File: src/rtl/sp_share_arbiter.sv
// sp_share_arbiter
//   Round-robin arbiter and load sequencer for one shared WIDTH-bit holding
//   register built from enable flops. One requester owns the register per
//   cycle. Its data is steered onto the register D inputs, and the common
//   load enable SP is pulsed for that cycle.
//
//   Optional owner lock: define SPARB_LOCK_EN. A locked owner may keep the
//   grant for up to MAXLOCK consecutive cycles.
//
// Ports
//   CK     rising-edge clock
//   CD     asynchronous active-high clear
//   REQ    per-requester request level
//   LOCK   per-requester lock request (only used with SPARB_LOCK_EN)
//   D      requester i data at [i*WIDTH +: WIDTH]
//   GNT    registered one-hot grant
//   ACK    equals GNT; high in the cycle whose closing edge loads Q
//   SP     registered shared load enable (OR of GNT)
//   OWNER  index of the current or last owner
//   BUSY   high while in GRANT
//   Q      shared register contents

// Per-requester eligibility. The current owner is masked so that it cannot
// win twice in a row, unless the lock continuation keeps it.
module sparb_lane (
  input  logic req,
  input  logic own,
  input  logic keep,
  output logic elig
);
  assign elig = req & (~own | keep);
endmodule

module sp_share_arbiter #(
  parameter int NREQ    = 4,
  parameter int WIDTH   = 8,
  parameter int MAXLOCK = 16
) (
  input  logic                  CK,
  input  logic                  CD,
  input  logic [NREQ-1:0]       REQ,
  input  logic [NREQ-1:0]       LOCK,
  input  logic [NREQ*WIDTH-1:0] D,
  output logic [NREQ-1:0]       GNT,
  output logic [NREQ-1:0]       ACK,
  output logic                  SP,
  output logic [2:0]            OWNER,
  output logic                  BUSY,
  output logic [WIDTH-1:0]      Q
);

  typedef enum logic {IDLE = 1'b0, GRANT = 1'b1} state_t;

  typedef struct packed {
    state_t          state;
    logic [2:0]      owner;
    logic [NREQ-1:0] gnt;
  } dec_t;

  state_t              state;
  logic [2:0]          ptr;
  logic [NREQ-1:0]     elig;
  logic                lock_cont;
  logic [7:0][WIDTH-1:0] d_x;
  dec_t                nxt;

  // search scratch
  logic [2:0] base;
  logic [3:0] sum;
  logic [2:0] win;
  logic       found;
  logic [7:0] elig_x;

  // GNT is exactly the one-hot of OWNER while in GRANT, and is zero in IDLE,
  // so it doubles as the owner mask.
  sparb_lane u_lane [NREQ-1:0] (
    .req  (REQ),
    .own  (GNT),
    .keep (lock_cont),
    .elig (elig)
  );

  // Data steering, padded to 8 entries so OWNER can index it directly.
  for (genvar i = 0; i < 8; i++) begin : g_dx
    if (i < NREQ) begin : g_real
      assign d_x[i] = D[i*WIDTH +: WIDTH];
    end else begin : g_pad
      assign d_x[i] = '0;
    end
  end

`ifdef SPARB_LOCK_EN
  logic [7:0] lock_cnt;
  logic [7:0] req_x;
  logic [7:0] lock_x;

  assign req_x     = 8'(REQ);
  assign lock_x    = 8'(LOCK);
  assign lock_cont = (state == GRANT) && req_x[OWNER] && lock_x[OWNER] &&
                     (lock_cnt < 8'(MAXLOCK - 1));

  // Counts re-grants to the same owner. Any other outcome is an owner
  // change or a return to IDLE, both of which clear it.
  always_ff @(posedge CK or posedge CD) begin
    if (CD)             lock_cnt <= '0;
    else if (lock_cont) lock_cnt <= lock_cnt + 8'd1;
    else                lock_cnt <= '0;
  end
`else
  logic unused_lock;
  assign lock_cont   = 1'b0;
  assign unused_lock = ^LOCK;
`endif

  // Winner search. In GRANT, the owner is about to become the last owner at
  // this edge, so the search starts just above it. In IDLE, it starts above
  // the stored pointer.
  always_comb begin
    base   = (state == GRANT) ? OWNER : ptr;
    elig_x = 8'(elig);
    sum    = '0;
    win    = '0;
    found  = 1'b0;
    for (int k = 1; k <= NREQ; k++) begin
      sum = {1'b0, base} + 4'(k);
      if (sum >= 4'(NREQ)) sum = sum - 4'(NREQ);
      if (!found && elig_x[sum[2:0]]) begin
        found = 1'b1;
        win   = sum[2:0];
      end
    end
  end

  // Next-state / next-output decision
  always_comb begin
    nxt.state = IDLE;
    nxt.owner = OWNER;
    nxt.gnt   = '0;
    if (found) begin
      nxt.state = GRANT;
      nxt.owner = lock_cont ? OWNER : win;
      for (int i = 0; i < NREQ; i++) nxt.gnt[i] = (nxt.owner == 3'(i));
    end
  end

  always_ff @(posedge CK or posedge CD) begin
    if (CD) begin
      state <= IDLE;
      GNT   <= '0;
      SP    <= 1'b0;
      OWNER <= '0;
      ptr   <= 3'(NREQ - 1);
      Q     <= '0;
    end else begin
      state <= nxt.state;
      GNT   <= nxt.gnt;
      SP    <= |nxt.gnt;
      OWNER <= nxt.owner;
      // SP high marks a grant cycle. Its closing edge captures the owner's
      // data and records that owner as the round-robin pointer.
      if (SP) begin
        Q   <= d_x[OWNER];
        ptr <= OWNER;
      end
    end
  end

  assign ACK  = GNT;
  assign BUSY = (state == GRANT);

endmodule

File: config.mk
export PLATFORM = asap7
export DESIGN_NAME = sp_share_arbiter
export DESIGN_NICKNAME = d
export VERILOG_FILES = /design/src/rtl/sp_share_arbiter.sv
export SDC_FILE = /design/constraint.sdc
export NUM_CORES = 1
export LEC_CHECK = 0
export ABC_CLOCK_PERIOD_IN_PS = 1110
export BUFFER_PORTS_ARGS = -buffer_cell BUFx2_ASAP7_75t_R
export CAP_MARGIN = 20
export CORE_MARGIN = 2
export CORE_UTILIZATION = 51
export CORNER = WC
export CTS_CLUSTER_DIAMETER = 25
export DETAILED_ROUTE_END_ITERATION = 8
export PLACE_DENSITY = 0.84
export SYNTH_ARGS = -nofsm -noshare
export SYNTH_HDL_FRONTEND = slang
export SYNTH_SLANG_ARGS = --single-unit
File: constraint.sdc
# times in ps, capacitances in fF
create_clock -name CK -period 1110 [get_ports CK]
set_input_delay 55.5 -clock CK [delete_from_list [all_inputs] [get_ports CK]]
set_output_delay 55.5 -clock CK [all_outputs]
set_load 1 [all_outputs]
; ---- After elaboration in Yosys (flattened, before gate mapping)
; Index checks and enable logic that the tools add are counted.
[op_classes]
addsub = 8
n_lt_le_gt_ge = 9
n_eq_ne = 3
mux = 24
bitwise_logic = 8
reduce_logical = 8
[ops]
columns = operator, count
row1 = two-way mux 3 bit, 9
row2 = binary-select mux 8 bit (select 3 bit), 1
row3 = "less-than comparator 3 x 4 -> 1 bit, second input constant", 5
row4 = ">= comparator 4 x 3 -> 1 bit, second input constant", 4
row5 = two-way mux 8 bit, 2
row6 = binary-select mux 1 bit (select 3 bit), 4
row7 = "subtractor 3 bit, second input constant", 4
row8 = "adder 3 x 2 -> 4 bit, second input constant", 2
row9 = two-way mux 1 bit, 8
row10 = "equality test 3 x 2 -> 1 bit, second input constant", 2
row11 = "adder 3 x 1 -> 4 bit, second input constant", 1
row12 = "adder 3 x 3 -> 4 bit, second input constant", 1
row13 = AND 1 bit, 4
row14 = inverter 1 bit, 4
row15 = OR reduction 4 bit, 1
row16 = "equality test 3 x 1 -> 1 bit, second input constant", 1
row17 = logical AND 1 bit, 3
row18 = logical NOT 1 bit, 3
row19 = logical NOT 3 bit, 1
[word_totals]
ff_bits = 20
input_bits = 42
wordCells = 66

; ---- Logic depth before layout (Yosys ltp)
; Gate-level depths: netlist of the first run.
[depth]
word_depth = 19
depth_mapped = 8
ltp_nobuf = 6

; ---- Cells and area by module
; Synthesis of the first run repeated with hierarchy kept, for this count alone.
[hier_totals]
cells_unflattened = 134
hier_area_um2 = 16.242
[modules_own_cells]
columns = module, n_inst, cells_per_inst, area_per_inst_um2
row1 = sp_share_arbiter, 1, 126, 15.659
row2 = sparb_lane, 4, 2, 0.146

; ---- Least setup slack after synthesis of the first run
; Ideal clock, no wire load.
[synth_path]
path_kind = register to register
start = reg SP (netlist name)
end = reg GNT[3], in the netlist ACK[3]
arrival_time_ps = 368.4
setup_slack_ps = 709.1
stages_incl_launch_ff = 9
n_path_buf = 2
period_less_slack_ps = 400.9
cell_sequence = DFFASRHQNx1 BUFx6f AND2x4 AO21x2 INVx4 AND3x1 OR2x2 OA211x2 BUFx6f
[synth_lines]
columns = item, line_no
row1 = "end signal, assigned", 156  ; GNT <= nxt.gnt;
row2 = "end, declared", 44  ; output logic [NREQ-1:0] GNT,

==> flow_summary.toml, run 1 <==
[run_status]
status = "complete, no violations"

[power]
p_int_mw = 0.0631
peakVddDrop_uv = 2800
combinationalPowerShare_pct = 59.9
power_frac_clock_pct = 9.5
p_sw_mw = 0.0367
p_sw_share_pct = 36.7
seq_power_share_pct = 30.6
finalPower_mw = 0.100
leakage_nw = 216
power_density_nw_per_um2 = 4460

[detailed_routing]
route.m3.wl_um = 185
vias = 1379
firstDrtPassIters = 2
wirelength_um = 413
antenna_left = 0
top_layer = "M5"
dr_wl_m4_um = 51
wl_m2_um = 128
wl_per_cell_um = 1.71
post_drt_via_cell_ratio = 5.72
drc_errors = 0
drtIter0Drc = 27

[worst_setup_path]
critPathKind = "reg2reg"
cp-startpoint = "SP$_DFF_PP0_"
crit_slowest_cell = "DFFASRHQNx1"
r2r-start = "SP$_DFF_PP0_"
worst-r2r-cell-count = 6
endpoint = "ACK[2]$_DFF_PP0_"
cp-start-kind = "flip-flop"
crit_chain = "INVx3 -> AO21x2 -> INVx2 -> OA211x2 -> OR3x2 -> NOR3x2"
reg2reg_setup_slack_ps = 655
cp_data_required_time_ps = 1154
endpoint_kind = "flip-flop"
worst_ep_arrival_time_ps = 499
cpPeakStageDelay_ps = 160
timing.rr.end = "ACK[2]$_DFF_PP0_"
cp_max_fo = 12

[layout]
drive_above_1_share_pct = 52.7
n_antenna_cell = 0
area_growth_pct = 29.7
fin_nets = 244

[clock_network]
cts_resized = 0
numCtsBuffers = 3
clk_path_buf_depth = 2
cts.htree.levels = 1
path_clk_slew_ps = 47
tritoncts = "done"
clock_sinks = 17
clkLatencyLatePin_ps = 66
ctsRootBufferMaster = "BUFx2"
post-cts-setup-buffer-count = 0
ctsHoldBuffers = 0

[timing]
fmax_mhz = 2200
final.setup.tns_ps = 0
finalCriticalPeriod_ps = 455
hold_viol = 0
setup_viol = 0
fin_worst_skew_ps = 6.60
finalCritPeriodShare_pct = 41.0
slew_viol_final = 0
slew_headroom_pct = 28.2
rsz0062_at_grt = "false"
worstMarginPinSlew_ps = 230

[yosys]
yosys.area.top_type = "DFFASRHQNx1"
ys_ff_latch = 17
synth_comb_area_leader = "compound AO/OA/AOI/OAI gates"
synth-simple-area-share_pct = 21.3
syn_area_per_cell_sq_um = 0.124
synth_cell_types = 24
synthMostInstantiatedCell = "AO21x1"
synth_top_area_share_pct = 37.2
ys_seq_area_share_pct = 37.2
synth_ff_type = "DFFASRHQNx1"
syn_area_sq_um = 17.3
ys_async_sr_fraction_pct = 100
synth-xor-area-share_pct = 0
ys_warn_count = 1
synth_adder_area_share_pct = 0
synth_top_cells_by_area = "DFFASRHQNx1, AO21x1, AND2x2, BUFx2, OA211x2"
syn_inst = 140
synth-compound-area-share_pct = 28.0
synth_commonest_cells = "AO21x1, AND2x2, DFFASRHQNx1"

[global_routing]
grt_first_pass_wirelength_um = 674
grt_overflow = 0
grt_max_degree = 18
grtUsageTotal_pct = 5.27
grt_pass1_vias = 1467

[place]
gp_congestion = 0.510
place_hpwl_um = 361
port_buffers = 57

[floorplanning]
die_area_sq_um = 96.5
die_w_um = 9.83
rows = 20
die_h_um = 9.83
coreArea_sq_um = 30.9
boundaryPins = 63
start_util_pct = 56.0

[job]
max-cap-violations = 0

[min_path]
hold_path.class = "in2reg"
[power by group through the flow]
stage,logic (mW),registers (mW),clock network [mW]
6_report,0.0600,0.0306,0.00946
3_3_place_gp,0.0594,0.0309,0
4_1_cts,0.0605,0.0307,0.00956
2_1_floorplan,0.0540,0.0278,0
5_1_grt,0.0635,0.0313,0.0102
3_5_place_dp,0.0603,0.0311,0
[per-layer routing]
metal | track usage (%) | vias to the layer above
M7 | 0 | -
M6 | 0 | 0
M5 | 3.69 | 0
M4 | 3.42 | 39
M3 | 9.75 | 97
M2 | 9.37 | 691
M1 | - | 552
[worst max-delay path, delay by kind of cell, from the launching register on]
kind	cells	cell delay (ps)
compound gates	2	110
buf+inv	2	71
flops	1	160
simple gates	2	89
[flip-flops by register name (all words and copies together), names as in the netlist]
| signal | count |
|---|---|
| Q | 8 |
| ACK | 4 |
| OWNER | 2 |
| ptr | 2 |
| SP | 1 |
[cell type report]
class / instances / area, sq um
sequential: 17 / 6.44
timing repair buffer: 57 / 4.16
multi-input combinational: 86 / 8.53
tie: 18 / 0.787
clock buffer: 4 / 0.423
tap: 40 / 1.17
inverter: 19 / 0.933
fill: 187 / 8.47
[kinds of logic after synthesis]
group,Yosys count
AO/OA/AOI/OAI,47
AND/OR/NAND/NOR,39
buffers and inverters,35
flip-flops,17
other,2
[placed cells by master (no fill, tap or decap), types with 2 or more instances in the layout]
master,n
TIEHIx1,17
NAND2x1,5
OR2x2,5
AND3x1,2
AND2x2,23
DFFASRHQNx1,17
AO22x1,6
BUFx2,60
AO21x2,2
OAI21x1,2
INVx1,15
INVx2,2
OA211x2,7
AO21x1,28
[metrics by stage]
stage | hold WS [ps] | instance area (sq um) | util (%) | std cells | setup WS (ps)
detailed placement | 101 | 22.0 | 71.2 | 237 | 657
floorplan | 82.9 | 18.0 | - | 156 | 709
global placement | 100 | 22.0 | 71.2 | 237 | 661
global route | 33.9 | 22.4 | 72.6 | 241 | 637
CTS | 36.7 | 22.4 | 72.6 | 241 | 655
finish | 38.1 | 22.4 | 72.6 | 241 | 655
[worst min path at each step]
stage,cells after the start,startpoint,slack (ps),endpoint
global placement,2,Q[5]$_DFFE_PP0P_,100,Q[5]$_DFFE_PP0P_
finish,3,REQ[3],38,ACK[2]$_DFF_PP0_
floorplan,1,CD,83,ACK[0]$_DFF_PP0_
global route,3,REQ[3],34,ACK[2]$_DFF_PP0_
CTS,3,REQ[3],37,ACK[2]$_DFF_PP0_
detailed placement,2,Q[2]$_DFFE_PP0P_,101,Q[2]$_DFFE_PP0P_
(Power assumes the default switching activity.)
==> run 2: changes to the inputs <==
ABC_CLOCK_PERIOD_IN_PS = 415   (was 1110)
CORE_UTILIZATION = 43   (was 51)
PLACE_DENSITY = 0.76   (was 0.84)
clock period = 415 ps   (was 1110 ps; I/O delays follow)
==> flow_summary.toml, run 2 (synthesis results as in run 1) <==
[clock_network]
ctsRootBufferMaster = "BUFx2"
clk_path_buf_depth = 2
tritoncts = "done"
cts.htree.levels = 1
clkLatencyLatePin_ps = 66
path_clk_slew_ps = 49
numCtsBuffers = 3
cts_resized = 0
ctsHoldBuffers = 0
clock_sinks = 17

[worst_setup_path]
cp_max_fo = 6
crit_chain = "BUFx3 -> AND2x4 -> AO21x2 -> INVx4 -> OA211x2 -> OR3x2 -> NOR3x2"
crit_slowest_cell = "DFFASRHQNx1"
r2r-start = "SP$_DFF_PP0_"
reg2reg_setup_slack_ps = 14
timing.rr.end = "ACK[2]$_DFF_PP0_"
worst-r2r-cell-count = 7
endpoint_kind = "flip-flop"
cpPeakStageDelay_ps = 116
cp-start-kind = "flip-flop"
critPathKind = "reg2reg"
crit_buf_inv = 2
worst_ep_arrival_time_ps = 446
cp_data_required_time_ps = 460
cp_top_family = "flip-flops"

[job]
max-cap-violations = 0

[timing]
final.setup.tns_ps = 0
hold_viol = 0
worstMarginPinSlew_ps = 225
finalCriticalPeriod_ps = 401
slew_viol_final = 0
rsz0062_at_grt = "false"
fin_worst_skew_ps = 6.51
finalCritPeriodShare_pct = 96.7
fmax_mhz = 2490
setup_viol = 0
slew_headroom_pct = 29.7

[run_status]
status = "complete, no violations"

[floorplanning]
rows = 22
start_util_pct = 46.5
die_w_um = 10.3
coreArea_sq_um = 37.2
die_area_sq_um = 107
boundaryPins = 63
die_h_um = 10.3

[detailed_routing]
wl_m2_um = 125
firstDrtPassIters = 2
wirelength_um = 420
drtIter0Drc = 36
post_drt_via_cell_ratio = 5.71
vias = 1433
wl_per_cell_um = 1.67
antenna_left = 0
drc_errors = 0
route.m3.wl_um = 186
dr_wl_m4_um = 52

[layout]
final_cell_mix = "BUFx2, AO21x1, AND2x2"
area_growth_pct = 32.9
fin_nets = 250
finalNonFillerCells = 251
n_antenna_cell = 0
layout_commonest_cell = "BUFx2"
drive_above_1_share_pct = 54.1
largest_reg_flops = 8
stdcell_area_sq_um = 23.0
regMostFlops = "Q"

[power]
combinationalPowerShare_pct = 63.3
power_density_nw_per_um2 = 11800
p_int_mw = 0.172
leakage_nw = 225
seq_power_share_pct = 27.3
p_sw_mw = 0.0989
finalPower_mw = 0.271
p_sw_share_pct = 36.5
power_frac_clock_pct = 9.5
peakVddDrop_uv = 3590

[min_path]
hold_path_end = "ACK[2]$_DFF_PP0_"
min_from = "REQ[3]"
hold_depth = 3
hold_path.class = "in2reg"

[global_routing]
grtUsageTotal_pct = 4.67
grt_overflow = 0
grt_first_pass_wirelength_um = 653
grt_max_degree = 18
grt_pass1_vias = 1382

[place]
placement.cell_area_sq_um = 22.5
dp.cells = 246
place_hpwl_um = 370
port_buffers = 57
gp_congestion = 0.514
run 2: changes by cell type in the layout (fill, tap and decap cells not counted), sizes merged:
cell | previous run | this run
BUF | 61 | 67
run 2: worst max-delay path by stage:
stage / start / end / slack [ps] / cells past startpoint
floorplan: SP$_DFF_PP0_ / ACK[3]$_DFF_PP0_ / 14 / 8
finish: SP$_DFF_PP0_ / ACK[2]$_DFF_PP0_ / 14 / 7
global route: SP$_DFF_PP0_ / ACK[2]$_DFF_PP0_ / 5 / 7
detailed placement: SP$_DFF_PP0_ / OWNER[0]$_DFFE_PP0P_ / 13 / 6
CTS: SP$_DFF_PP0_ / OWNER[0]$_DFFE_PP0P_ / 6 / 6
global placement: SP$_DFF_PP0_ / OWNER[0]$_DFFE_PP0P_ / 20 / 6
run 2: metal layers:
| layer | part of all wire (%) | track usage, % | vias up |
|---|---|---|---|
| M1 | - | - | 564 |
| M2 | 30 | 7.65 | 717 |
| M3 | 44 | 8.82 | 116 |
| M4 | 12 | 2.69 | 36 |
| M5 | 13 | 4.06 | 0 |
| M6 | 0 | 0 | 0 |
| M7 | 0 | 0 | - |
run 2: tightest hold or removal path, delay by kind of cell:
kind	cells	cell delay (ps)
AO/OA/AOI/OAI	1	39
buffers and inverters	1	22
AND/OR/NAND/NOR	1	16
run 2: layout make-up:
type                    instances  area (sq um)
clock buffers                   4         0.423
fillers                       208          14.2
inverters                      19         0.933
multi-input cells              86          8.53
flip-flops and latches         17          6.44
well taps                      44          1.28
tie cells                      18         0.787
repair buffers                 63          4.61
run 2: power groups by stage:
| stage | clock, mW | sequential, mW | combinational [mW] |
|---|---|---|---|
| final | 0.0257 | 0.0739 | 0.171 |
| after global routing | 0.0273 | 0.0748 | 0.181 |
| after floorplan | 0 | 0.0743 | 0.144 |
| after global placement | 0 | 0.0751 | 0.169 |
| after CTS | 0.0263 | 0.0743 | 0.172 |
| after detailed placement | 0 | 0.0755 | 0.172 |
run 2: per-stage QoR:
stage | hold WS [ps] | utilization [%] | worst slack [ps]
after floorplan | 48.2 | - | 14.1
after detailed placement | 82.6 | 60.5 | 13.4
after CTS | 0.642 | 61.6 | 6.31
final | 1.50 | 61.8 | 13.8
after global routing | 0.181 | 61.8 | 4.56
after global placement | 81.6 | 60.5 | 20.0
run 2: timing repair:
action                                  CTS  global route
setup buffers                             0             1
endpoints found under the setup margin    0             1
endpoints found under the hold margin     0             0
==> run 3: changes to the inputs <==
ABC_CLOCK_PERIOD_IN_PS = 510   (was 415)
CORE_ASPECT_RATIO = 2   (was not set)
CORE_UTILIZATION = 51   (was 43)
PLACE_DENSITY = 0.84   (was 0.76)
REMOVE_ABC_BUFFERS = 1   (was not set)
clock period = 510 ps   (was 415 ps; I/O delays follow)
==> flow_summary.toml, run 3 (synthesis results as in run 1) <==
[run_status]
status = "complete, no violations"

[layout]
nFillCells = 197
n_antenna_cell = 0
largest_reg_flops = 8
area_growth_pct = 34.5
fin_nets = 250
final_cell_mix = "BUFx2, AO21x1, AND2x2"
layout_commonest_cell = "BUFx2"
regMostFlops = "Q"
drive_above_1_share_pct = 54.1

[power]
leakage_nw = 219
power_density_nw_per_um2 = 9330
finalPower_mw = 0.217
peakVddDrop_uv = 2530

[floorplanning]
die_w_um = 8.12
boundaryPins = 63
rows = 29
start_util_pct = 54.6
die_area_sq_um = 99.4
coreArea_sq_um = 31.7
die_h_um = 12.2

[worst_setup_path]
worst_ep_arrival_time_ps = 450
cp_max_fo = 8
crit_slowest_cell = "DFFASRHQNx1"
endpoint_kind = "flip-flop"
critPathKind = "reg2reg"
cp_data_required_time_ps = 547
cp_top_family = "flip-flops"
cp-start-kind = "flip-flop"
crit_buf_inv = 2
cpPeakStageDelay_ps = 125
crit_chain = "INVx3 -> AO21x2 -> INVx2 -> OA211x2 -> OR3x2 -> NOR3x2"
reg2reg_setup_slack_ps = 97

[timing]
finalCritPeriodShare_pct = 81.0
setup_viol = 0
fmax_mhz = 2420
slew_viol_final = 0
worstMarginPinSlew_ps = 158
fin_worst_skew_ps = 6.51
finalCriticalPeriod_ps = 413
rsz0062_at_grt = "false"
final.setup.tns_ps = 0
hold_viol = 0
slew_headroom_pct = 50.6

[global_routing]
grt_max_degree = 16
grt_pass1_vias = 1499
grt_first_pass_wirelength_um = 740
grt_overflow = 0
grtUsageTotal_pct = 5.79

[clock_network]
clock_sinks = 17
path_clk_slew_ps = 47
cts.htree.levels = 1
clk_path_buf_depth = 2
tritoncts = "done"
clkLatencyLatePin_ps = 65
numCtsBuffers = 3
ctsRootBufferMaster = "BUFx2"

[detailed_routing]
vias = 1440
drc_errors = 0
firstDrtPassIters = 4
wirelength_um = 462
post_drt_via_cell_ratio = 5.43
drtIter0Drc = 20
wl_per_cell_um = 1.74
antenna_left = 0

[place]
port_buffers = 57
gp_congestion = 0.570
place_hpwl_um = 409

[job]
max-cap-violations = 0

[min_path]
hold_path.class = "in2reg"
==> run 3: changes by cell type in the layout (fill, tap and decap cells not counted) <==
cell    change
BUFx3       -1
BUFx10      -1
BUFx2       +2
==> run 3: timing repair <==
item                                   CTS  global route
endpoints found under the hold margin    2             0
hold buffers                             2             0
resized for setup                        0             0
setup buffers                            0             0
==> run 3: power by group <==
| part | internal (mW) | switching [mW] | leakage (nW) |
|---|---|---|---|
| Clock | 0.00621 | 0.00940 | 3.77 |
| Combinational | 0.0753 | 0.0630 | 175 |
| Sequential | 0.0527 | 0.0104 | 40.5 |
==> run 3: metrics by stage <==
step / util [%] / setup WS (ps) / hold WS (ps) / instances / area, sq um
finish: 73.4 / 96.8 / 11.1 / 265 / 23.3
global route: 73.4 / 89.8 / 7.43 / 265 / 23.3
CTS: 73.4 / 100 / 9.54 / 265 / 23.3
detailed placement: 72.0 / 106 / 35.5 / 259 / 22.8
global placement: 72.0 / 112 / 35.7 / 259 / 22.8
floorplan: - / 82.8 / 52.9 / 140 / 16.7
==> run 3: routing by layer <==
| metal | routed length [um] | share of wire [%] | up-vias | track usage, % |
|---|---|---|---|---|
| M4 | 31 | 6.7 | 44 | 1.71 |
| M6 | 0 | 0 | 0 | 0 |
| M5 | 65 | 14 | 0 | 4.67 |
| M1 | - | - | 564 | - |
| M2 | 119 | 26 | 732 | 8.61 |
| M3 | 245 | 53 | 100 | 13.1 |
| M7 | 0 | 0 | - | 0 |
==> run 3: cell type report <==
| cell class | instances | area (sq um) | area share, % |
|---|---|---|---|
| clock buffers | 4 | 0.292 | 1.25 |
| flip-flops and latches | 17 | 6.44 | 27.7 |
| well taps | 58 | 1.69 | 7.27 |
| inverters | 19 | 0.933 | 4.01 |
| multi-input cells | 86 | 8.53 | 36.7 |
| repair buffers | 63 | 4.59 | 19.7 |
| tie cells | 18 | 0.787 | 3.38 |
==> run 3: tightest hold or removal path, stage by stage <==
cell     delay (ps)
BUFx2            22
OA211x2          39
NOR3x2           16
==> run 3: path summary, 6_finish.rpt <==
path	endpoint	from	cells after the start
worst max-delay path	ACK[2]$_DFF_PP0_	SP$_DFF_PP0_	6
worst min-delay path	ACK[2]$_DFF_PP0_	REQ[3]	3
worst max register to register	ACK[2]$_DFF_PP0_	SP$_DFF_PP0_	6
worst min register to register	Q[0]$_DFFE_PP0P_	Q[0]$_DFFE_PP0P_	2
max in group asynchronous	ptr[0]$_DFFE_PP1P_	CD	5
min in group asynchronous	ACK[3]$_DFF_PP0_	CD	4
